This run uses the ASAP7 PDK with modified .lib files. The gates' delay, capacitance and power values were changed, so the results differ from those of the original ASAP7. The other PDK files (.lef, .gds, wire RC) are unchanged.

`src/rtl/bounce_gen_if.sv`:
```
// bounce_gen_if: control and observation signals of the switch-bounce emulator.
//   en       1 = emulate bounce, 0 = passthrough
//   in       clean switch level
//   sw_out   bouncy level towards the debouncer
//   busy     burst in progress
//   glitches sw_out transitions in the current or last burst (saturating)
interface bounce_gen_if;
    logic       en;
    logic       in;
    logic       sw_out;
    logic       busy;
    logic [7:0] glitches;
    modport master (output en, in, input sw_out, busy, glitches);
    modport slave (input en, in, output sw_out, busy, glitches);
endinterface

```
`src/rtl/bounce_gen.sv`:
```
// bounce_gen: turns each edge of a clean level into a bounded pseudo-random toggle burst.
//   clk    system clock, rising edge
//   reset  synchronous, active-high
//   bus    bounce_gen_if slave: en, in in; sw_out, busy, glitches out
module bounce_gen #(
    parameter int          BOUNCE_CYCLES = 32,
    parameter int          MIN_HOLD      = 2,
    parameter int          HOLD_BITS     = 2,
    parameter logic [15:0] SEED          = 16'hACE1
) (
    input logic          clk,
    input logic          reset,
    bounce_gen_if.slave  bus
);
    typedef enum logic {IDLE, BOUNCE} state_t;
    state_t      state, n_state;
    logic        in_q, target, n_target, sw, n_sw;
    logic [15:0] window, n_window, lfsr;
    logic [31:0] hold, n_hold, reload;
    logic [7:0]  gl, n_gl, gl_inc;
    // hold counts down to zero, so a reload of MIN_HOLD+r-1 gives a run of MIN_HOLD+r cycles
    assign reload = 32'(MIN_HOLD) + 32'(lfsr[HOLD_BITS-1:0]) - 32'd1;
    assign gl_inc = (gl == 8'hFF) ? 8'hFF : gl + 8'd1;
    always_ff @(posedge clk) begin
        if (reset) begin
            in_q   <= 1'b0;
            target <= 1'b0;
            sw     <= 1'b0;
            state  <= IDLE;
            window <= 16'd0;
            hold   <= 32'd0;
            gl     <= 8'd0;
            lfsr   <= SEED;
        end else begin
            in_q   <= bus.in;
            target <= n_target;
            sw     <= n_sw;
            state  <= n_state;
            window <= n_window;
            hold   <= n_hold;
            gl     <= n_gl;
            lfsr   <= {1'b0, lfsr[15:1]} ^ (lfsr[0] ? 16'hB400 : 16'h0000);
        end
    end
    always_comb begin
        n_state  = state;
        n_target = target;
        n_sw     = sw;
        n_window = window;
        n_hold   = hold;
        n_gl     = gl;
        if (!bus.en) begin
            n_sw     = in_q;
            n_target = in_q;
            n_state  = IDLE;
        end else if (state == IDLE) begin
            if (in_q != target) begin
                n_target = in_q;
                n_sw     = in_q;
                n_window = 16'(BOUNCE_CYCLES - 1);
                n_hold   = reload;
                n_gl     = 8'd1;
                n_state  = BOUNCE;
            end
        end else if (in_q != target) begin
            // a new input edge restarts the window without leaving the burst
            n_target = in_q;
            n_sw     = in_q;
            n_window = 16'(BOUNCE_CYCLES - 1);
            n_hold   = reload;
            n_gl     = (sw != in_q) ? gl_inc : gl;
        end else if (window == 16'd0) begin
            n_sw    = target;
            n_state = IDLE;
            n_gl    = (sw != target) ? gl_inc : gl;
        end else begin
            n_window = window - 16'd1;
            n_sw     = (hold == 32'd0) ? !sw : sw;
            n_gl     = (hold == 32'd0) ? gl_inc : gl;
            n_hold   = (hold == 32'd0) ? reload : hold - 32'd1;
        end
    end
    assign bus.sw_out   = sw;
    assign bus.busy     = (state == BOUNCE);
    assign bus.glitches = gl;
endmodule

```
`src/flat_wrapper.sv`:
```
// flat-port wrapper written by rule: the top's interface ports become plain ports
module bounce_gen_flat 
#(
    parameter int          BOUNCE_CYCLES = 32,
    parameter int          MIN_HOLD      = 2,
    parameter int          HOLD_BITS     = 2,
    parameter logic [15:0] SEED          = 16'hACE1
)
  (clk, reset, bus_en, bus_in, bus_sw_out, bus_busy, bus_glitches);
  bounce_gen_if bus_i ();
  input logic clk;
  input logic reset;
  input wire logic [$bits(bus_i.en)-1:0] bus_en;
  input wire logic [$bits(bus_i.in)-1:0] bus_in;
  output wire logic [$bits(bus_i.sw_out)-1:0] bus_sw_out;
  output wire logic [$bits(bus_i.busy)-1:0] bus_busy;
  output wire logic [$bits(bus_i.glitches)-1:0] bus_glitches;
  assign bus_i.en = bus_en;
  assign bus_i.in = bus_in;
  assign bus_sw_out = bus_i.sw_out;
  assign bus_busy = bus_i.busy;
  assign bus_glitches = bus_i.glitches;
  bounce_gen #(.BOUNCE_CYCLES(BOUNCE_CYCLES), .MIN_HOLD(MIN_HOLD), .HOLD_BITS(HOLD_BITS), .SEED(SEED)) u_core (.clk(clk), .reset(reset), .bus(bus_i));
endmodule
```
`config.mk`:
```
export PLATFORM = asap7
export DESIGN_NAME = bounce_gen_flat
export DESIGN_NICKNAME = d
export VERILOG_FILES = /design/src/rtl/bounce_gen_if.sv /design/src/rtl/bounce_gen.sv /design/src/flat_wrapper.sv
export SDC_FILE = /design/constraint.sdc
export NUM_CORES = 1
export LEC_CHECK = 0
export ABC_AREA = 1
export ABC_CLOCK_PERIOD_IN_PS = 165
export BC_NLDM_LIB_FILES = /design/modified/asap7sc7p5t_AO_RVT_FF_nldm_211120.lib /design/modified/asap7sc7p5t_INVBUF_RVT_FF_nldm_220122.lib /design/modified/asap7sc7p5t_OA_RVT_FF_nldm_211120.lib /design/modified/asap7sc7p5t_SIMPLE_RVT_FF_nldm_211120.lib /design/modified/asap7sc7p5t_SEQ_RVT_FF_nldm_220123.lib
export BUFFER_PORTS_ARGS = -buffer_cell BUFx2_ASAP7_75t_R
export CAP_MARGIN = 10
export CELL_PAD_IN_SITES_DETAIL_PLACEMENT = 0
export CELL_PAD_IN_SITES_GLOBAL_PLACEMENT = 1
export CORE_MARGIN = 1
export CORE_UTILIZATION = 25
export CORNER = BC
export DETAILED_ROUTE_END_ITERATION = 10
export PLACE_DENSITY_LB_ADDON = 0.15
export SLEW_MARGIN = 25
export SYNTH_ARGS = -nofsm -noshare
export SYNTH_HDL_FRONTEND = slang
export SYNTH_SLANG_ARGS = --single-unit
```
`constraint.sdc`:
```
# times in ps, capacitances in fF
create_clock -name clk -period 165 [get_ports clk]
set_input_delay 16.5 -clock clk [delete_from_list [all_inputs] [get_ports clk]]
set_output_delay 16.5 -clock clk [all_outputs]
set_load 2 [all_outputs]
```
`asap7_excerpts/config.mk`:
```
# From asap7/config.mk (excerpt)
# A value set with ?= is a default, which the design's own settings replace.
export DONT_USE_CELLS          = *x1p*_ASAP7* *xp*_ASAP7*
export DONT_USE_CELLS          += SDF* ICG*
export IO_PLACER_H             ?= M4
export IO_PLACER_V             ?= M5
export MIN_ROUTING_LAYER       ?= M2
export MIN_CLK_ROUTING_LAYER   ?= M4
export MAX_ROUTING_LAYER       ?= M7
```
`asap7_excerpts/tech.lef`:
```
# From asap7/lef/asap7_tech_1x_201209.lef (excerpt)
LAYER M2
  TYPE ROUTING ;
  DIRECTION HORIZONTAL ;
  WIDTH 0.018 ;
  PITCH 0.045 0.036 ;
END M2
LAYER M3
  TYPE ROUTING ;
  DIRECTION VERTICAL ;
  PITCH 0.036 ;
  WIDTH 0.018 ;
END M3
LAYER M4
  TYPE ROUTING ;
  DIRECTION HORIZONTAL ;
  PITCH 0.048 ;
  WIDTH 0.024 ;
END M4
LAYER M5
  TYPE ROUTING ;
  DIRECTION VERTICAL ;
  PITCH 0.048 ;
  WIDTH 0.024 ;
END M5
LAYER M6
  TYPE ROUTING ;
  DIRECTION HORIZONTAL ;
  PITCH 0.064 ;
  WIDTH 0.032 ;
END M6
LAYER M7
  TYPE ROUTING ;
  DIRECTION VERTICAL ;
  PITCH 0.064 ;
  WIDTH 0.032 ;
  TYPE ROUTING ;
  DIRECTION VERTICAL ;
END M7
# From asap7/lef/asap7sc7p5t_28_R_1x_220121a.lef (excerpt)
SITE asap7sc7p5t
  CLASS CORE ;
  SIZE 0.054 BY 0.270 ;
END asap7sc7p5t
```
`asap7_excerpts/setRC.tcl`:
```
# From asap7/setRC.tcl (excerpt)
# Resistance in kohm and capacitance in fF, per um of wire. Final timing uses extracted values instead.
set_layer_rc -layer M2 -resistance 4.62311E-02 -capacitance 1.84542E-01
set_layer_rc -layer M3 -resistance 3.63251E-02 -capacitance 1.53955E-01
set_layer_rc -layer M4 -resistance 2.03083E-02 -capacitance 1.89434E-01
set_layer_rc -layer M5 -resistance 1.93005E-02 -capacitance 1.71593E-01
set_layer_rc -layer M6 -resistance 1.18619E-02 -capacitance 1.76146E-01
set_layer_rc -layer M7 -resistance 1.25311E-02 -capacitance 1.47030E-01
set_wire_rc -signal -resistance 3.23151E-02 -capacitance 1.73323E-01
set_wire_rc -clock -resistance 5.13971E-02 -capacitance 1.44549E-01
```
`asap7_excerpts/modified/cells.lib`:
```
/* modified .lib (not the original values) */
/* Excerpt of the modified library that the flow read. Cells: for some kinds of gate, the type with
   the most instances after synthesis of run 1. It also covers part of the worst setup path after
   synthesis of run 1. Some of that path's arcs have their delay table, with only the index points
   near the path's slews and loads. Of an arc's conditions, only those that set its delay on the
   path are kept. The other tables are samples, cut to their first index points. Units and nominal
   conditions, the same in each file, are given once. Other cells, attributes and tables are
   omitted. */
/* /design/modified/asap7sc7p5t_AO_RVT_FF_nldm_211120.lib (modified) */
library (asap7sc7p5t_AO_RVT_FF_nldm_211120) {
  delay_model : table_lookup;
  capacitive_load_unit (1,ff);
  leakage_power_unit : "1pW";
  time_unit : "1ps";
  voltage_unit : "1V";
  nom_voltage : 0.77;
  lu_table_template (delay_template_7x7_x1) {
    variable_1 : input_net_transition;
    variable_2 : total_output_net_capacitance;
  }
  power_lut_template (power_template_7x7_x1) {
    variable_1 : input_transition_time;
    variable_2 : total_output_net_capacitance;
  }
  cell (AOI21x1_ASAP7_75t_R) {
    area : 0.11664;
    leakage_power () {
      value : 79.9847;
    }
    pin (Y) {
      direction : output;
      function : "(!A1 * !B) + (!A2 * !B)";
      timing () {
        related_pin : "A1";
        timing_sense : negative_unate;
        timing_type : combinational;
        cell_rise (delay_template_7x7_x1) {
          index_1 ("5, 10, 20, 40");
          index_2 ("5.76, 11.52");
          values ( \
            "13.9074, 24.0011", \
            "14.7163, 24.8493", \
            "16.3148, 26.4959", \
            "19.3816, 29.6579" \
          );
        }
      }
      internal_power () {
        related_pin : "B";
        when : "(!A1 * !A2)";
        rise_power (power_template_7x7_x1) {
          index_1 ("5, 10, 20");
          index_2 ("0.36, 0.72, 1.44");
          values ( \
            "0.25984, 0.263666, 0.267642", \
            "0.255467, 0.25759, 0.261334", \
            "0.258863, 0.259622, 0.260985" \
          );
        }
      }
    }
    pin (A1) {
      direction : input;
      capacitance : 0.967036;
    }
    pin (A2) {
      direction : input;
      capacitance : 0.850021;
    }
    pin (B) {
      direction : input;
      capacitance : 0.968464;
    }
  }
}
/* /design/modified/asap7sc7p5t_INVBUF_RVT_FF_nldm_220122.lib (modified) */
library (asap7sc7p5t_INVBUF_RVT_FF_nldm_211120) {
  lu_table_template (delay_template_7x7_x1) {
    variable_1 : input_net_transition;
    variable_2 : total_output_net_capacitance;
  }
  cell (BUFx2_ASAP7_75t_R) {
    area : 0.0729;
    leakage_power () {
      value : 106.984;
    }
    pin (Y) {
      direction : output;
      function : "A";
      timing () {
        related_pin : "A";
        timing_sense : positive_unate;
        timing_type : combinational;
        cell_rise (delay_template_7x7_x1) {
          index_1 ("5, 10");
          index_2 ("1.44, 2.88, 5.76");
          values ( \
            "9.62475, 11.3593, 14.4352", \
            "10.7812, 12.5114, 15.5891" \
          );
        }
      }
    }
    pin (A) {
      direction : input;
      capacitance : 0.427011;
    }
  }
  cell (INVx1_ASAP7_75t_R) {
    area : 0.04374;
    leakage_power () {
      value : 29.3546;
    }
    pin (Y) {
      direction : output;
      function : "!A";
      timing () {
        related_pin : "A";
        timing_sense : negative_unate;
        timing_type : combinational;
        cell_fall (delay_template_7x7_x1) {
          index_1 ("10, 20");
          index_2 ("1.44, 2.88");
          values ( \
            "9.92089, 14.2121", \
            "12.7003, 17.9486" \
          );
        }
      }
    }
    pin (A) {
      direction : input;
      capacitance : 0.533298;
    }
  }
}
/* /design/modified/asap7sc7p5t_OA_RVT_FF_nldm_211120.lib (modified) */
library (asap7sc7p5t_OA_RVT_FF_nldm_211120) {
  lu_table_template (delay_template_7x7_x1) {
    variable_1 : input_net_transition;
    variable_2 : total_output_net_capacitance;
  }
  cell (OA21x2_ASAP7_75t_R) {
    area : 0.10206;
    pin (Y) {
      direction : output;
      function : "(A1 * B) + (A2 * B)";
      timing () {
        related_pin : "B";
        timing_sense : positive_unate;
        timing_type : combinational;
        when : "(A1 * !A2)";
        cell_rise (delay_template_7x7_x1) {
          index_1 ("20, 40, 80");
          index_2 ("1.44, 2.88");
          values ( \
            "12.8735, 14.6046", \
            "14.7648, 16.5411", \
            "17.4869, 19.2989" \
          );
        }
      }
    }
    pin (A1) {
      direction : input;
      capacitance : 0.562705;
    }
    pin (A2) {
      direction : input;
      capacitance : 0.590126;
    }
    pin (B) {
      direction : input;
      capacitance : 0.579052;
    }
  }
  cell (OAI21x1_ASAP7_75t_R) {
    area : 0.11664;
    leakage_power () {
      value : 123.626;
    }
    pin (Y) {
      direction : output;
      function : "(!A1 * !A2) + (!B)";
    }
    pin (A1) {
      direction : input;
      capacitance : 1.12768;
    }
    pin (A2) {
      direction : input;
      capacitance : 0.981817;
    }
    pin (B) {
      direction : input;
      capacitance : 1.25479;
    }
  }
}
/* /design/modified/asap7sc7p5t_SIMPLE_RVT_FF_nldm_211120.lib (modified) */
library (asap7sc7p5t_SIMPLE_RVT_FF_nldm_250407) {
  lu_table_template (delay_template_7x7) {
    variable_1 : input_net_transition;
    variable_2 : total_output_net_capacitance;
  }
  power_lut_template (power_template_7x7) {
    variable_1 : input_transition_time;
    variable_2 : total_output_net_capacitance;
  }
  cell (AND2x2_ASAP7_75t_R) {
    area : 0.08748;
    cell_leakage_power : 75.8533;
    leakage_power () {
      value : 75.8533;
    }
    pin (Y) {
      direction : output;
      function : "(A * B)";
    }
    pin (A) {
      direction : input;
      capacitance : 0.537251;
    }
    pin (B) {
      direction : input;
      capacitance : 0.54816;
    }
  }
  cell (AND2x4_ASAP7_75t_R) {
    area : 0.1458;
    pin (Y) {
      direction : output;
      function : "(A * B)";
      timing () {
        related_pin : "A";
        timing_sense : positive_unate;
        timing_type : combinational;
        cell_fall (delay_template_7x7) {
          index_1 ("20, 40");
          index_2 ("2.88, 5.76");
          values ( \
            "15.8044, 17.6329", \
            "19.9958, 21.9079" \
          );
        }
      }
    }
    pin (A) {
      direction : input;
      capacitance : 1.07188;
    }
    pin (B) {
      direction : input;
      capacitance : 1.03293;
    }
  }
  cell (NAND2x1_ASAP7_75t_R) {
    area : 0.08748;
    cell_leakage_power : 78.8646;
    leakage_power () {
      value : 78.8646;
    }
    pin (Y) {
      direction : output;
      function : "(!A) + (!B)";
      internal_power () {
        related_pin : "B";
        rise_power (power_template_7x7) {
          index_1 ("5, 10, 20");
          index_2 ("0.72, 1.44");
          values ( \
            "0.393668, 0.430406", \
            "0.359048, 0.390923", \
            "0.346809, 0.365878" \
          );
        }
      }
    }
    pin (A) {
      direction : input;
      capacitance : 1.15451;
    }
    pin (B) {
      direction : input;
      capacitance : 1.15619;
    }
  }
  cell (NAND2x2_ASAP7_75t_R) {
    area : 0.1458;
    pin (Y) {
      direction : output;
      function : "(!A) + (!B)";
      timing () {
        related_pin : "A";
        timing_sense : negative_unate;
        timing_type : combinational;
        cell_rise (delay_template_7x7) {
          index_1 ("5, 10, 20, 40, 80");
          index_2 ("1.44, 2.88, 5.76, 11.52");
          values ( \
            "5.62263, 7.09551, 9.9545, 15.5757", \
            "6.82449, 8.30631, 11.1835, 16.822", \
            "8.9244, 10.6981, 13.6998, 19.3559", \
            "11.9555, 14.2366, 18.1509, 24.4674", \
            "16.4112, 19.3814, 24.5271, 32.8034" \
          );
        }
      }
    }
    pin (A) {
      direction : input;
      capacitance : 2.24603;
    }
    pin (B) {
      direction : input;
      capacitance : 2.37728;
    }
  }
  cell (NOR2x1_ASAP7_75t_R) {
    area : 0.08748;
    cell_leakage_power : 79.3601;
    leakage_power () {
      value : 79.3601;
    }
    pin (Y) {
      direction : output;
      function : "(!A * !B)";
    }
    pin (A) {
      direction : input;
      capacitance : 0.91513;
    }
    pin (B) {
      direction : input;
      capacitance : 0.92752;
    }
  }
  cell (NOR2x2_ASAP7_75t_R) {
    area : 0.1458;
    pin (Y) {
      direction : output;
      function : "(!A * !B)";
      timing () {
        related_pin : "A";
        timing_sense : negative_unate;
        timing_type : combinational;
        cell_fall (delay_template_7x7) {
          index_1 ("10, 20");
          index_2 ("2.88, 5.76, 11.52, 23.04");
          values ( \
            "10.8804, 14.5719, 21.7873, 36.0835", \
            "13.8012, 17.9012, 25.1702, 39.4826" \
          );
        }
      }
    }
    pin (A) {
      direction : input;
      capacitance : 1.77098;
    }
    pin (B) {
      direction : input;
      capacitance : 1.87033;
    }
  }
  cell (OR2x2_ASAP7_75t_R) {
    area : 0.08748;
    cell_leakage_power : 167.674;
    leakage_power () {
      value : 167.674;
    }
    pin (Y) {
      direction : output;
      function : "(A) + (B)";
      timing () {
        related_pin : "A";
        timing_sense : positive_unate;
        timing_type : combinational;
        cell_rise (delay_template_7x7) {
          index_1 ("5, 10, 20");
          index_2 ("1.44, 2.88, 5.76");
          values ( \
            "11.7126, 13.644, 17.0487", \
            "12.9924, 14.9188, 18.3298", \
            "15.4044, 17.3307, 20.7327" \
          );
        }
      }
    }
    pin (A) {
      direction : input;
      capacitance : 0.654496;
    }
    pin (B) {
      direction : input;
      capacitance : 0.652128;
    }
  }
  cell (XOR2x2_ASAP7_75t_R) {
    area : 0.16038;
    cell_leakage_power : 138.794;
    leakage_power () {
      value : 138.794;
    }
    pin (Y) {
      direction : output;
      function : "(A * !B) + (!A * B)";
      timing () {
        related_pin : "A";
        timing_sense : non_unate;
        timing_type : combinational;
        cell_rise (delay_template_7x7) {
          index_1 ("5, 10, 20");
          index_2 ("1.44, 2.88");
          values ( \
            "17.8379, 19.8343", \
            "18.971, 20.9705", \
            "20.9416, 22.9428" \
          );
        }
      }
    }
    pin (A) {
      direction : input;
      capacitance : 0.786703;
    }
    pin (B) {
      direction : input;
      capacitance : 0.854575;
    }
  }
}
/* /design/modified/asap7sc7p5t_SEQ_RVT_FF_nldm_220123.lib (modified) */
library (asap7sc7p5t_SEQ_RVT_FF_nldm_220123) {
  lu_table_template (delay_template_7x7) {
    variable_1 : input_net_transition;
    variable_2 : total_output_net_capacitance;
  }
  power_lut_template (passive_power_template_7x1) {
    variable_1 : input_transition_time;
  }
  cell (DFFHQNx1_ASAP7_75t_R) {
    area : 0.2916;
    leakage_power () {
      value : 159.74;
    }
    pin (QN) {
      direction : output;
      function : "IQN";
      timing () {
        related_pin : "CLK";
        timing_sense : non_unate;
        timing_type : rising_edge;
        cell_fall (delay_template_7x7) {
          index_1 ("5, 10");
          index_2 ("2.88, 5.76, 11.52");
          values ( \
            "34.4994, 41.8532, 54.1186", \
            "35.7689, 43.1218, 55.375" \
          );
        }
      }
    }
    pin (CLK) {
      direction : input;
      capacitance : 0.396728;
      internal_power () {
        when : "(!D * !QN)";
        fall_power (passive_power_template_7x1) {
          index_1 ("5, 10, 20");
          values ( \
            "0.642345, 0.63716, 0.632546" \
          );
        }
      }
    }
    pin (D) {
      direction : input;
      capacitance : 0.472226;
    }
    ff (IQN,IQNN) {
      clocked_on : "CLK";
      next_state : "!D";
    }
  }
}
```
# results with the modified .lib
# ---- Word-level counts from Yosys, hierarchy flattened
# Cells that the tools add are included.
dict set report word_totals {
  out_inout_bits 10
  register_bits 76
  input_bits 4
}
dict set report op_classes {
  muxes 29
  reduce_logical 9
  addsub 5
  n_eq_ne 10
  bitwise 2
}
# cell n
set ops {}
lappend ops {{$mux 32} 5}
lappend ops {{$mux 16} 5}
lappend ops {{$mux 8} 8}
lappend ops {{$sub 32x1->32 const B} 2}
lappend ops {{$logic_not 32->1} 1}
lappend ops {{$logic_not 16->1} 1}
lappend ops {{$sub 16x1->16 const B} 1}
lappend ops {{$xor 15x16->16} 1}
lappend ops {{$mux 1} 11}
lappend ops {{$add 8x1->8 const B} 1}
lappend ops {{$eq 8x8->1 const B} 1}
lappend ops {{$reduce_and 5->1} 1}
lappend ops {{$ne 2x1->1 const B} 2}
lappend ops {{$ne 4x1->1 const B} 1}
lappend ops {{$add 2x2->3 const A} 1}
lappend ops {{$ne 1x1->1} 3}
lappend ops {{$ne 3x1->1 const B} 1}
lappend ops {{$ne 3x2->1 const B} 1}
lappend ops {{$ne 3x3->1 const B} 1}
lappend ops {{$reduce_and 3->1} 1}
lappend ops {{$reduce_bool 3->1} 1}
lappend ops {{$reduce_and 2->1} 1}
lappend ops {{$reduce_bool 2->1} 1}
lappend ops {{$reduce_or 2->1} 1}
lappend ops {{2 further kinds} 2}

# ---- Longest topological paths before layout
# Gate-level depths: netlist of run 1.
dict set report depth {
  depth_word 6
  depth_mapped 11
  depth_no_buf 10
}

# ---- Least setup slack after synthesis of run 1
# OpenSTA, ideal clock, no wires.
dict set report synth_timing {
  kind {register -> register}
  startpoint {reg u_core.hold[0]}
  endpoint {reg u_core.hold[17]}
  arrival_ps 148.9
  required_ps 152.3
  path_slack_ps 3.4
  n_path_buf 0
  path_stages_with_launch 10
  cell_sequence {DFFHQNx1 > NAND2x2 > NOR2x2 > AND2x4 > NAND2x2 > INVx1 > AOI21x1 > OA21x2 > NAND2x1 > AOI21x1}
}
dict set report synth_via {
  elab_chain_len 5
  word_cells_on_any_way 6
  classes_between {add/sub (1); mux (4); reduce/logical (1)}
}
# element line_no
set synth_lines {}
lappend synth_lines {{from (decl)} bounce_gen.sv:19} ;# logic [31:0] hold, n_hold, reload;
lappend synth_lines {{from (signal assigned)} bounce_gen.sv:40} ;# hold <= n_hold;
lappend synth_lines {{$sub 32x1->32 / $logic_not 32->1 (equally long branches)} bounce_gen.sv:80} ;# n_hold = (hold == 32'd0) ? reload : hold - 32'd1;
lappend synth_lines {{$mux 32 *} bounce_gen.sv:80}
lappend synth_lines {{$mux 32 *} bounce_gen.sv:72} ;# end else if (window == 16'd0) begin
lappend synth_lines {{$mux 32 *} bounce_gen.sv:65} ;# end else if (in_q != target) begin
lappend synth_lines {{$mux 32 *} bounce_gen.sv:56} ;# end else if (state == IDLE) begin
# Mark *: on every way between the ends. The rest lies on a longest branch, timed or not. The select of a mux whose other input is x is not followed.
# A chain may end at the register's enable or synchronous reset.

# ---- Final worst setup path of run 1
dict set report layout_timing {
  startpoint {reg u_core.window[12]}
  endpoint {reg u_core.sw (netlist: u_core.bus.sw_out)}
}
dict set report layout_via {
  elab_chain_len 5
  word_cells_on_any_way 7
  classes_between {eq/ne (1); mux (4); reduce/logical (2)}
}
# element line_no
set layout_lines {}
lappend layout_lines {{from (decl)} bounce_gen.sv:18} ;# logic [15:0] window, n_window, lfsr;
lappend layout_lines {{from (signal assigned)} bounce_gen.sv:39} ;# window <= n_window;
lappend layout_lines {{$logic_not 16->1 *} bounce_gen.sv:72}
lappend layout_lines {{$mux 1} bounce_gen.sv:72}
lappend layout_lines {{$mux 1} bounce_gen.sv:65}
lappend layout_lines {{$mux 1} bounce_gen.sv:56}
lappend layout_lines {{$mux 1} bounce_gen.sv:52} ;# if (!bus.en) begin
lappend layout_lines {{to (signal assigned)} bounce_gen.sv:37} ;# sw <= n_sw;
lappend layout_lines {{to (decl)} bounce_gen.sv:17} ;# logic in_q, target, n_target, sw, n_sw;
# Mark *: on every way between the ends. The rest lies on a longest branch, timed or not.

# ---- The excerpt's cells in the synthesized netlist of run 1
# cell n area_um2
set synth_cell_usage {}
lappend synth_cell_usage {DFFHQNx1 76 22.162}
lappend synth_cell_usage {AOI21x1 68 7.932}
lappend synth_cell_usage {NAND2x1 65 5.686}
lappend synth_cell_usage {INVx1 50 2.187}
lappend synth_cell_usage {NOR2x1 33 2.887}
lappend synth_cell_usage {OAI21x1 32 3.732}
lappend synth_cell_usage {AND2x2 21 1.837}
lappend synth_cell_usage {OA21x2 13 1.327}
lappend synth_cell_usage {BUFx2 10 0.729}
lappend synth_cell_usage {XOR2x2 8 1.283}
lappend synth_cell_usage {NAND2x2 5 0.729}
lappend synth_cell_usage {OR2x2 5 0.437}
lappend synth_cell_usage {AND2x4 4 0.583}
lappend synth_cell_usage {NOR2x2 2 0.292}
lappend synth_cell_usage {{other types (17)} 111 12.932}
lappend synth_cell_usage {{all cells} 503 64.735}

# ---- Cell delays on the worst setup path before layout of run 1
# OpenSTA, ideal clock, no wires.
dict set report synth_launch {
  kind {register -> register}
  launch_clock_arrival_ps 0.0
}
# cell arc edge_in_out in_slew_ps load_fF cell_delay_ps t_out_ps
set synth_arcs {}
lappend synth_arcs {DFFHQNx1 CLK->QN rise->fall 0.0 4.64 37.7 37.7}
lappend synth_arcs {NAND2x2 A->Y fall->rise 27.4 3.37 12.6 50.3}
lappend synth_arcs {NOR2x2 A->Y rise->fall 14.3 6.18 16.5 66.8}
lappend synth_arcs {AND2x4 A->Y fall->fall 22.0 5.57 17.9 84.8}
lappend synth_arcs {NAND2x2 A->Y fall->rise 8.7 3.93 9.0 93.8}
lappend synth_arcs {INVx1 A->Y rise->fall 12.5 2.54 14.1 107.9}
lappend synth_arcs {AOI21x1 A1->Y fall->rise 18.8 7.04 18.4 126.3}
lappend synth_arcs {OA21x2 B->Y rise->rise 33.1 1.15 13.8 140.0}
lappend synth_arcs {NAND2x1 B->Y rise->fall 5.7 0.85 4.0 144.1}
lappend synth_arcs {AOI21x1 A2->Y fall->rise 5.4 0.47 4.8 148.9}
dict set report synth_path_end {
  arrival_ps 148.9
  required_ps 152.3
  path_slack_ps 3.4
}

# results with the modified .lib
==> impl_metrics.csv, run 1 <==
group,metric,value,unit
logic_synthesis,yosys.area_share.simple,0.302,
critical_path,r2r_setup_slack,8,ps
route,drtPass1Iterations,4,
logic_synthesis,yosysUniqueCellTypes,31,
timing,whs,4.20,ps
floorplanning,rows,59,
logic_synthesis,yosysSeqAreaShare,0.342,
power,p_total,0.00279,W
place,place_ws,4.35,ps
grt,grt_usage,0.0482,
clocking,cts_buffer_depth,2,
layout,layout_common_cells,"DFFHQNx1 (76), AOI21x1 (68), NAND2x1 (65)",
power,power.density,37600,nW/um^2
logic_synthesis,synthTopCellsByArea,"DFFHQNx1 (34%), AOI21x1 (12%), NAND2x1 (8.8%)",
layout,layout_commonest_cell,"DFFHQNx1",
floorplanning,die_h,18.1,um
clocking,clock_latency,35,ps
clocking,cts_tree,"done",
timing,clock_skew,2.98,ps
logic_synthesis,yosys_warnings,1,
timing,rsz0062_at_grt,"false",
critical_path,critPathKind,"reg -> reg",
floorplanning,die_x,18.1,um
logic_synthesis,synth_nets,507,
grt,grt_overflow,0,
route,ant_nets,0,
layout,final_cells,690,
timing,maxSlewViolCount,0,
clocking,clockRootBuffer,"BUFx4",
timing,clock.fmax,6380,MHz
critical_path,start_kind,"flop",
hold_path,hold_path.class,"in -> reg",
route,num_vias,4160,
layout,layout.nets,571,
timing,hold_viol,0,
clocking,cts_made_buffers,9,
clocking,cts-htree-levels,3,
layout,drive_above_1_share,0.283,
hold_path,whs_path_depth,3,
logic_synthesis,syn_area_per_cell,0.129,um^2
timing,setup_tns,0,ps
route,drt-initial-drc-count,55,
logic_synthesis,synth_comb_area_leader,"simple AND/OR/NAND/NOR gates",
logic_synthesis,synth_area,64.7,um^2
hold_path,holdPathEnd,"u_core.window[11]",
place,gp_congestion,0.540,
power,leakagePower,53.8,nW
timing,setup_viol,0,
clocking,clk_pin_slew_worst_paths,13,ps
critical_path,path_max_fanout,13,
timing,timing.final.ws_setup,8.31,ps
logic_synthesis,synth-seq-cells,76,
floorplanning,start_util,0.253,
logic_synthesis,syn_inst,503,
route,wire_per_inst,1.77,um
run,max_cap_violations,0,
critical_path,arrival,186,ps
critical_path,reg2reg_depth,12,
timing,relSlewSlack,0.842,
critical_path,required,194,ps
grt,grt_start_max_net_pins,25,
power,ir_drop,8230,uV
route,drc,0,
logic_synthesis,yosys.area_share.adder,0,
place,dpl.cell_count,668,
grt,grt_pass1_vias,4035,
layout,synthToLayoutAreaGrowth,14.6,%
outcome,status,"completed",
timing,worstMarginPinSlew,50.5,ps
layout,fillers,1184,
critical_path,reg2reg_from,"u_core.window[12]",
clocking,cts_num_sinks,76,
place,portBuffers,13,
floorplanning,dieArea,327,um^2
critical_path,crit_path_end_kind,"flop",
place,hpwl,925,um
logic_synthesis,yosysTopAreaCell,"DFFHQNx1",
route,viasPerCell,6.03,
logic_synthesis,synth_top_area_share,0.342,
floorplanning,fp.coreArea,255,um^2
layout,num_antenna_cells,0,
floorplanning,io_pins,14,
grt,grt_pass1_wl,2000,um
logic_synthesis,synth-xor-area-share,0.0322,
hold_path,min_from,"reset",
critical_path,r2r-end,"u_core.bus.sw_out",
route,wl,1220,um
timing,fin_crit,157,ps
timing,finalCritPeriodShare,0.950,
logic_synthesis,synth_compound_area_frac,0.248,
[report_power, final]
part | leakage [nW] | internal [W] | total [W] | switching, W
registers | 13.0 | 0.000733 | 0.000799 | 0.0000657
clock network | 1.24 | 0.000186 | 0.000410 | 0.000224
logic | 39.6 | 0.000709 | 0.00158 | 0.000869
[cells by family (layout without fill, tap and decap cells)]
| group | count (synthesis) | count (layout) |
|---|---|---|
| and+or+nand+nor | 189 | 189 |
| AOI/OAI and AO/OA | 146 | 146 |
| buffers and inverters | 79 | 148 |
| DFF | 76 | 76 |
| xor gates and xnor gates | 13 | 13 |
[synthesized netlist by cell type]
cell and number:
NOR3x1 3, XNOR2x2 5, OAI22x1 1, AO21x1 31, NAND2x1 65, AND4x2 1, NAND2x2 5, BUFx3 4
BUFx4f 2, BUFx6f 6, AOI21x1 68, OR3x1 1, INVx3 1, OR2x2 5, INVx2 3, AOI211x1 1
AND2x4 4, OA21x2 13, AND3x1 14, XOR2x2 8, AND4x1 7, NOR2x1 33, INVx5 1, DFFHQNx1 76
AND2x2 21, INVx4 2, NOR2x2 2, OAI21x1 32, INVx1 50, NAND3x1 28, BUFx2 10
[metal layers]
metal  vias up  track usage  wire, um
M1        1771            -         -
M2        2311        0.115       561
M3          64       0.0943       601
M4          14       0.0175        46
M5           0      0.00897        14
M6           0            0         0
M7           -            0         0
[registers in the layout, indices dropped and copies added, names as in the netlist]
signal and count:
u_core.bus.sw_out 1, u_core.bus.glitches 8, u_core.in_q 1, u_core.window 16, u_core.target 1, u_core.lfsr 16, u_core.bus.busy 1, u_core.hold 32
[critical path, cell delays in order (launching register included)]
cell      delay [ps]
DFFHQNx1          38
NAND2x1           13
NOR2x1            12
NAND2x1            8
NOR2x1            13
AOI21x1            9
BUFx3             10
BUFx6f            12
NAND2x1            8
OAI21x1            7
NAND2x1            5
AOI21x1            5
BUFx2             10
[stage by stage]
| step | util | cell area [um^2] |
|---|---|---|
| 2_1_floorplan | - | 64.7 |
| 5_1_grt | 0.290 | 74.2 |
| 6_report | 0.290 | 74.2 |
| 3_3_place_gp | 0.282 | 72.0 |
| 4_1_cts | 0.290 | 74.0 |
| 3_5_place_dp | 0.282 | 72.0 |
[worst max path at each step]
stage,from,endpoint,slack [ps],cells past startpoint
2_1_floorplan,u_core.hold[0],u_core.hold[17],3,9
6_report,u_core.window[12],u_core.bus.sw_out,8,12
4_1_cts,u_core.window[8],u_core.hold[6],4,9
3_3_place_gp,u_core.window[12],u_core.hold[23],6,9
3_5_place_dp,u_core.window[8],u_core.hold[23],4,9
5_1_grt,u_core.window[8],u_core.bus.sw_out,0.7,12
[what timing repair did]
| action | 4_1_cts | 5_1_grt |
|---|---|---|
| gates resized for setup | 0 | 0 |
| setup buffers | 0 | 2 |
| hold buffers | 4 | 0 |
| endpoints found under the hold margin | 8 | 0 |
| setup endpoints to repair | 0 | 20 |
[area by class of cell]
type / count / area, um^2 / share of cell area
Timing Repair Buffer: 75 / 6.49 / 0.0875
Tap cell: 118 / 3.44 / 0.0464
Inverter: 57 / 2.71 / 0.0366
Multi-Input combinational cell: 348 / 37.7 / 0.508
Clock inverter: 5 / 0.642 / 0.00865
Clock buffer: 11 / 1.06 / 0.0143
Sequential cell: 76 / 22.2 / 0.299
Note: power is estimated with default switching activity, not from simulation.
==> run 2: changes to the inputs <==
Settings changed: CORE_ASPECT_RATIO set to 1.5, MAX_ROUTING_LAYER set to M5.
# results with the modified .lib
==> run 2 against run 1 <==
- wire length increased by 5.3%
- maximum frequency increased by 0.45%
- count of clock-buffer cells in the layout unchanged
- total power increased by 1.1%
- clock skew decreased by 0.17 ps
- clock power increased by 3%
- critical path type unchanged
- critical endpoint unchanged
- largest cell class unchanged
==> impl_metrics.csv, run 2 (same netlist as run 1, synthesis figures left out) <==
group,metric,value,unit
hold_path,holdPathEnd,"u_core.window[11]",
timing,relSlewSlack,0.770,
layout,final_area,74.8,um^2
outcome,status,"completed",
hold_path,min_from,"reset",
critical_path,start_kind,"flop",
timing,setup_viol,0,
route,viasPerCell,5.73,
timing,hold_viol,0,
layout,largest_register_ffs,32,
grt,grt_usage,0.0664,
place,post_dp_cell_area,72.7,um^2
critical_path,crit_path_end_kind,"flop",
critical_path,r2r-end,"u_core.bus.sw_out",
critical_path,r2r_setup_slack,9,ps
timing,setup_tns,0,ps
floorplanning,die_x,15.1,um
layout,synthToLayoutAreaGrowth,15.5,%
critical_path,path_max_fanout,5,
critical_path,worst_path_max_delay_cell,"DFFHQNx1",
layout,regArea,22.2,um^2
layout,num_antenna_cells,0,
power,ir_drop,6600,uV
grt,grt_overflow,0,
route,ant_nets,0,
clocking,clockRootBuffer,"BUFx4",
critical_path,crit_chain,"NAND2x1 -> NOR2x1 -> AND2x2 -> NAND2x2 -> INVx1 -> BUFx3 -> AOI21x1 -> OAI21x1 -> NAND2x1 -> AOI21x1 -> BUFx2",
grt,grt_pass1_vias,4194,
power,leakagePower,53.7,nW
place,hpwl,1010,um
layout,multi_input_area,37.7,um^2
timing,maxSlewViolCount,0,
route,num_vias,4100,
grt,grt_pass1_wl,2090,um
timing,clock.fmax,6410,MHz
hold_path,hold_path.class,"in -> reg",
clocking,clk_pin_slew_worst_paths,13,ps
floorplanning,die_h,21.7,um
critical_path,reg2reg_depth,11,
layout,layout.nets,570,
clocking,cts-htree-levels,3,
grt,grt_start_max_net_pins,26,
clocking,cts_num_sinks,76,
floorplanning,start_util,0.255,
timing,fin_crit,156,ps
clocking,cts_tree,"done",
power,power.density,37700,nW/um^2
layout,drive_above_1_share,0.282,
timing,finalCritPeriodShare,0.945,
layout,largest-register,"u_core.hold",
floorplanning,io_pins,14,
place,gp_congestion,0.548,
clocking,clock_latency,35,ps
floorplanning,dieArea,329,um^2
critical_path,critPathKind,"reg -> reg",
hold_path,whs_path_depth,3,
layout,layout_common_cells,"DFFHQNx1 (76), AOI21x1 (68), NAND2x1 (65)",
layout,largestRegisters,"u_core.hold: 32 flops, u_core.lfsr: 16 flops, u_core.window: 16 flops",
layout,layout_commonest_cell,"DFFHQNx1",
run,max_cap_violations,0,
critical_path,required,195,ps
critical_path,reg2reg_from,"u_core.hold[8]",
place,portBuffers,13,
timing,worstMarginPinSlew,73.6,ps
layout,fillers,1233,
critical_path,arrival,186,ps
route,drt-initial-drc-count,64,
route,wire_per_inst,1.80,um
floorplanning,rows,72,
route,drc,0,
route,drtPass1Iterations,3,
clocking,cts_made_buffers,9,
timing,clock_skew,2.81,ps
clocking,cts_buffer_depth,2,
floorplanning,fp.coreArea,254,um^2
timing,rsz0062_at_grt,"false",
route,wl,1290,um
critical_path,cp_slowest_stage_delay,37,ps
layout,fin_util,0.294,
run 2: cell count changes in the layout (fill, tap and decap cells not counted):
cell and delta:
CKINVDCx5p33 -1, BUFx4f +2, BUFx3 -4, BUFx6f +1
INVx6 +1
run 2: worst max path at each step:
stage | startpoint | end | slack, ps
after global routing | u_core.window[9] | u_core.hold[6] | 1
after detailed placement | u_core.window[8] | u_core.hold[6] | 6
after CTS | u_core.window[8] | u_core.bus.sw_out | 6
final | u_core.hold[8] | u_core.bus.sw_out | 9
after floorplan | u_core.hold[0] | u_core.hold[17] | 3
after global placement | u_core.hold[20] | u_core.hold[9] | 7
run 2: through the flow:
step                cells  worst slack [ps]  total power [W]  hold WS [ps]
finish                715              9.02          0.00282          3.82
global route          715              1.16          0.00295          3.38
CTS                   714              5.99          0.00285          3.25
detailed placement    693              5.79          0.00243          24.8
global placement      693              7.01          0.00242          25.0
floorplan             503              3.44          0.00214          17.9
run 2: final cells by class:
type	count	share of cell area
Clock inverter	5	0.00585
Timing Repair Buffer	74	0.0866
Inverter	57	0.0363
Tap cell	144	0.0562
Multi-Input combinational cell	348	0.504
Sequential cell	76	0.296
Clock buffer	11	0.0148
run 2: timing repair:
action                                  4_1_cts  5_1_grt
endpoints found under the setup margin        0        2
hold buffers                                  5        0
endpoints found under the hold margin         6        0
gates resized for setup                       0        1
setup buffers                                 0        1
run 2: report_power, final:
group | switching, W | total (W) | leakage, nW | internal, W
Sequential | 0.0000715 | 0.000805 | 13.0 | 0.000734
Clock | 0.000230 | 0.000423 | 1.30 | 0.000193
Combinational | 0.000870 | 0.00159 | 39.4 | 0.000722
run 2: critical path, delay by kind of cell (launching register included):
kind,cells,cell delay [ps]
and+or+nand+nor,5,63
DFF,1,37
buffers and inverters,3,33
AOI/OAI and AO/OA,3,16
run 2: routing by layer:
| metal | wire [um] | vias to the layer above | track usage |
|---|---|---|---|
| M4 | 26 | 18 | 0.0115 |
| M3 | 739 | 46 | 0.118 |
| M5 | 25 | 0 | 0.0156 |
| M7 | 0 | - | - |
| M6 | 0 | 0 | - |
| M1 | - | 1769 | - |
| M2 | 498 | 2267 | 0.0995 |
==> run 3: changes to the inputs <==
Settings changed: CORE_UTILIZATION 25 to 30.
# results with the modified .lib
==> run 3 against run 2 <==
- worst hold slack gained 0.37 ps
- sequential share of layout area grew 0.093 points
- combinational power is essentially flat
- highest routed layer unchanged
==> impl_metrics.csv, run 3 (same netlist as run 1, synthesis figures left out) <==
group,metric,value,unit
power,ir_drop,6730,uV
timing,hold_viol,0,
floorplanning,dieArea,280,um^2
timing,setup_tns,0,ps
route,num_vias,4139,
clocking,cts_made_buffers,9,
grt,grt_overflow,0,
place,hpwl,973,um
critical_path,crit_chain,"NAND2x1 -> NOR2x1 -> NAND2x1 -> NOR2x1 -> AOI21x1 -> BUFx6f -> NAND2x1 -> AND2x2 -> OA21x2",
layout,final_cells,702,
grt,grt_usage,0.0754,
floorplanning,die_x,14.0,um
layout,largestRegisters,"u_core.hold: 32 flops, u_core.lfsr: 16 flops, u_core.window: 16 flops",
hold_path,min_from,"reset",
grt,grt_pass1_vias,4281,
timing,worstMarginPinSlew,69.7,ps
grt,grt_pass1_wl,2040,um
hold_path,hold_path.class,"in -> reg",
critical_path,reg2reg_depth,9,
layout,final_area,74.5,um^2
timing,relSlewSlack,0.782,
floorplanning,die_h,20.0,um
clocking,clock_latency,35,ps
floorplanning,fp.coreArea,213,um^2
route,wl,1230,um
layout,synthToLayoutAreaGrowth,15.1,%
timing,setup_viol,0,
critical_path,crit_path_end_kind,"flop",
route,ant_nets,0,
timing,maxSlewViolCount,0,
critical_path,arrival,189,ps
route,drc,0,
place,post_dp_cell_area,72.2,um^2
timing,whs,4.19,ps
critical_path,cp_slowest_stage_delay,35,ps
timing,finalCritPeriodShare,0.963,
timing,rsz0062_at_grt,"false",
clocking,cts_tree,"done",
timing,clock_skew,2.85,ps
layout,layout_common_cells,"DFFHQNx1 (76), AOI21x1 (68), NAND2x1 (65)",
grt,grt_start_max_net_pins,30,
layout,layout.nets,569,
power,power.density,37700,nW/um^2
place,dpl.cell_count,679,
hold_path,holdPathEnd,"u_core.window[1]",
floorplanning,rows,66,
critical_path,path_max_fanout,15,
route,drt-initial-drc-count,49,
layout,drive_above_1_share,0.281,
floorplanning,io_pins,14,
critical_path,critPathKind,"reg -> reg",
clocking,clk_pin_slew_worst_paths,14,ps
timing,fin_crit,159,ps
route,viasPerCell,5.90,
clocking,cts_buffer_depth,2,
critical_path,r2r-end,"u_core.hold[6]",
critical_path,required,195,ps
critical_path,worst_path_max_delay_cell,"DFFHQNx1",
layout,fillers,1075,
timing,clock.fmax,6290,MHz
timing,timing.final.ws_setup,6.04,ps
run,max_cap_violations,0,
place,portBuffers,13,
layout,num_antenna_cells,0,
clocking,clockRootBuffer,"BUFx4",
power,leakagePower,53.6,nW
outcome,status,"completed",
critical_path,r2r_setup_slack,6,ps
place,place_ws,4.40,ps
layout,layout_commonest_cell,"DFFHQNx1",
clocking,cts-htree-levels,3,
floorplanning,start_util,0.304,
hold_path,whs_path_depth,4,
critical_path,reg2reg_from,"u_core.window[8]",
layout,largest-register,"u_core.hold",
critical_path,worst_path_most_repeated_cell,"NAND2x1",
critical_path,start_kind,"flop",
route,wire_per_inst,1.75,um
clocking,cts_num_sinks,76,
layout,largest_register_ffs,32,
route,drtPass1Iterations,2,
place,gp_congestion,0.552,
run 3: worst max path at each step:
stage	startpoint	cells past startpoint	endpoint	slack [ps]
global route	u_core.window[8]	9	u_core.hold[6]	0.01
floorplan	u_core.hold[0]	9	u_core.hold[17]	3
detailed placement	u_core.window[8]	9	u_core.hold[7]	4
CTS	u_core.window[8]	9	u_core.hold[6]	6
global placement	u_core.window[8]	9	u_core.hold[7]	7
finish	u_core.window[8]	9	u_core.hold[6]	6
run 3: timing repair:
action                                 CTS  global route
resized for setup                        0             0
endpoints found under the hold margin    4             0
setup endpoints to repair                0             4
hold buffers                             5             0
setup buffers                            0             2
run 3: layout make-up:
class	instances	area (um^2)	area share
inverter	57	2.71	0.0364
sequential	76	22.2	0.297
multi-input combinational	348	37.7	0.505
clock buffer	10	0.991	0.0133
tap	132	3.85	0.0516
timing repair buffer	73	6.36	0.0853
clock inverter	6	0.787	0.0106
run 3: per-stage QoR:
| step | power (W) | utilization |
|---|---|---|
| 2_1_floorplan | 0.00214 | - |
| 3_3_place_gp | 0.00241 | 0.340 |
| 3_5_place_dp | 0.00241 | 0.340 |
| 4_1_cts | 0.00283 | 0.350 |
| 5_1_grt | 0.00293 | 0.350 |
| 6_report | 0.00281 | 0.350 |
run 3: report_power, final:
part,switching (W),internal (W)
Combinational,0.000865,0.000712
Clock,0.000236,0.000189
Sequential,0.0000710,0.000733
Total,0.00117,0.00163
run 3: routing by layer:
layer	track usage	vias to the layer above	routed length, um
M5	0.0178	0	24
M4	0.0145	18	29
M1	-	1767	-
M2	0.109	2299	456
M7	-	-	0
M6	-	0	0
M3	0.136	55	714
run 3: critical path, delay by kind of cell, from the launching register on:
| kind | cells | cell delay, ps |
|---|---|---|
| compound gates | 2 | 28 |
| buf+inv | 1 | 16 |
| simple gates | 6 | 70 |
| flops | 1 | 35 |
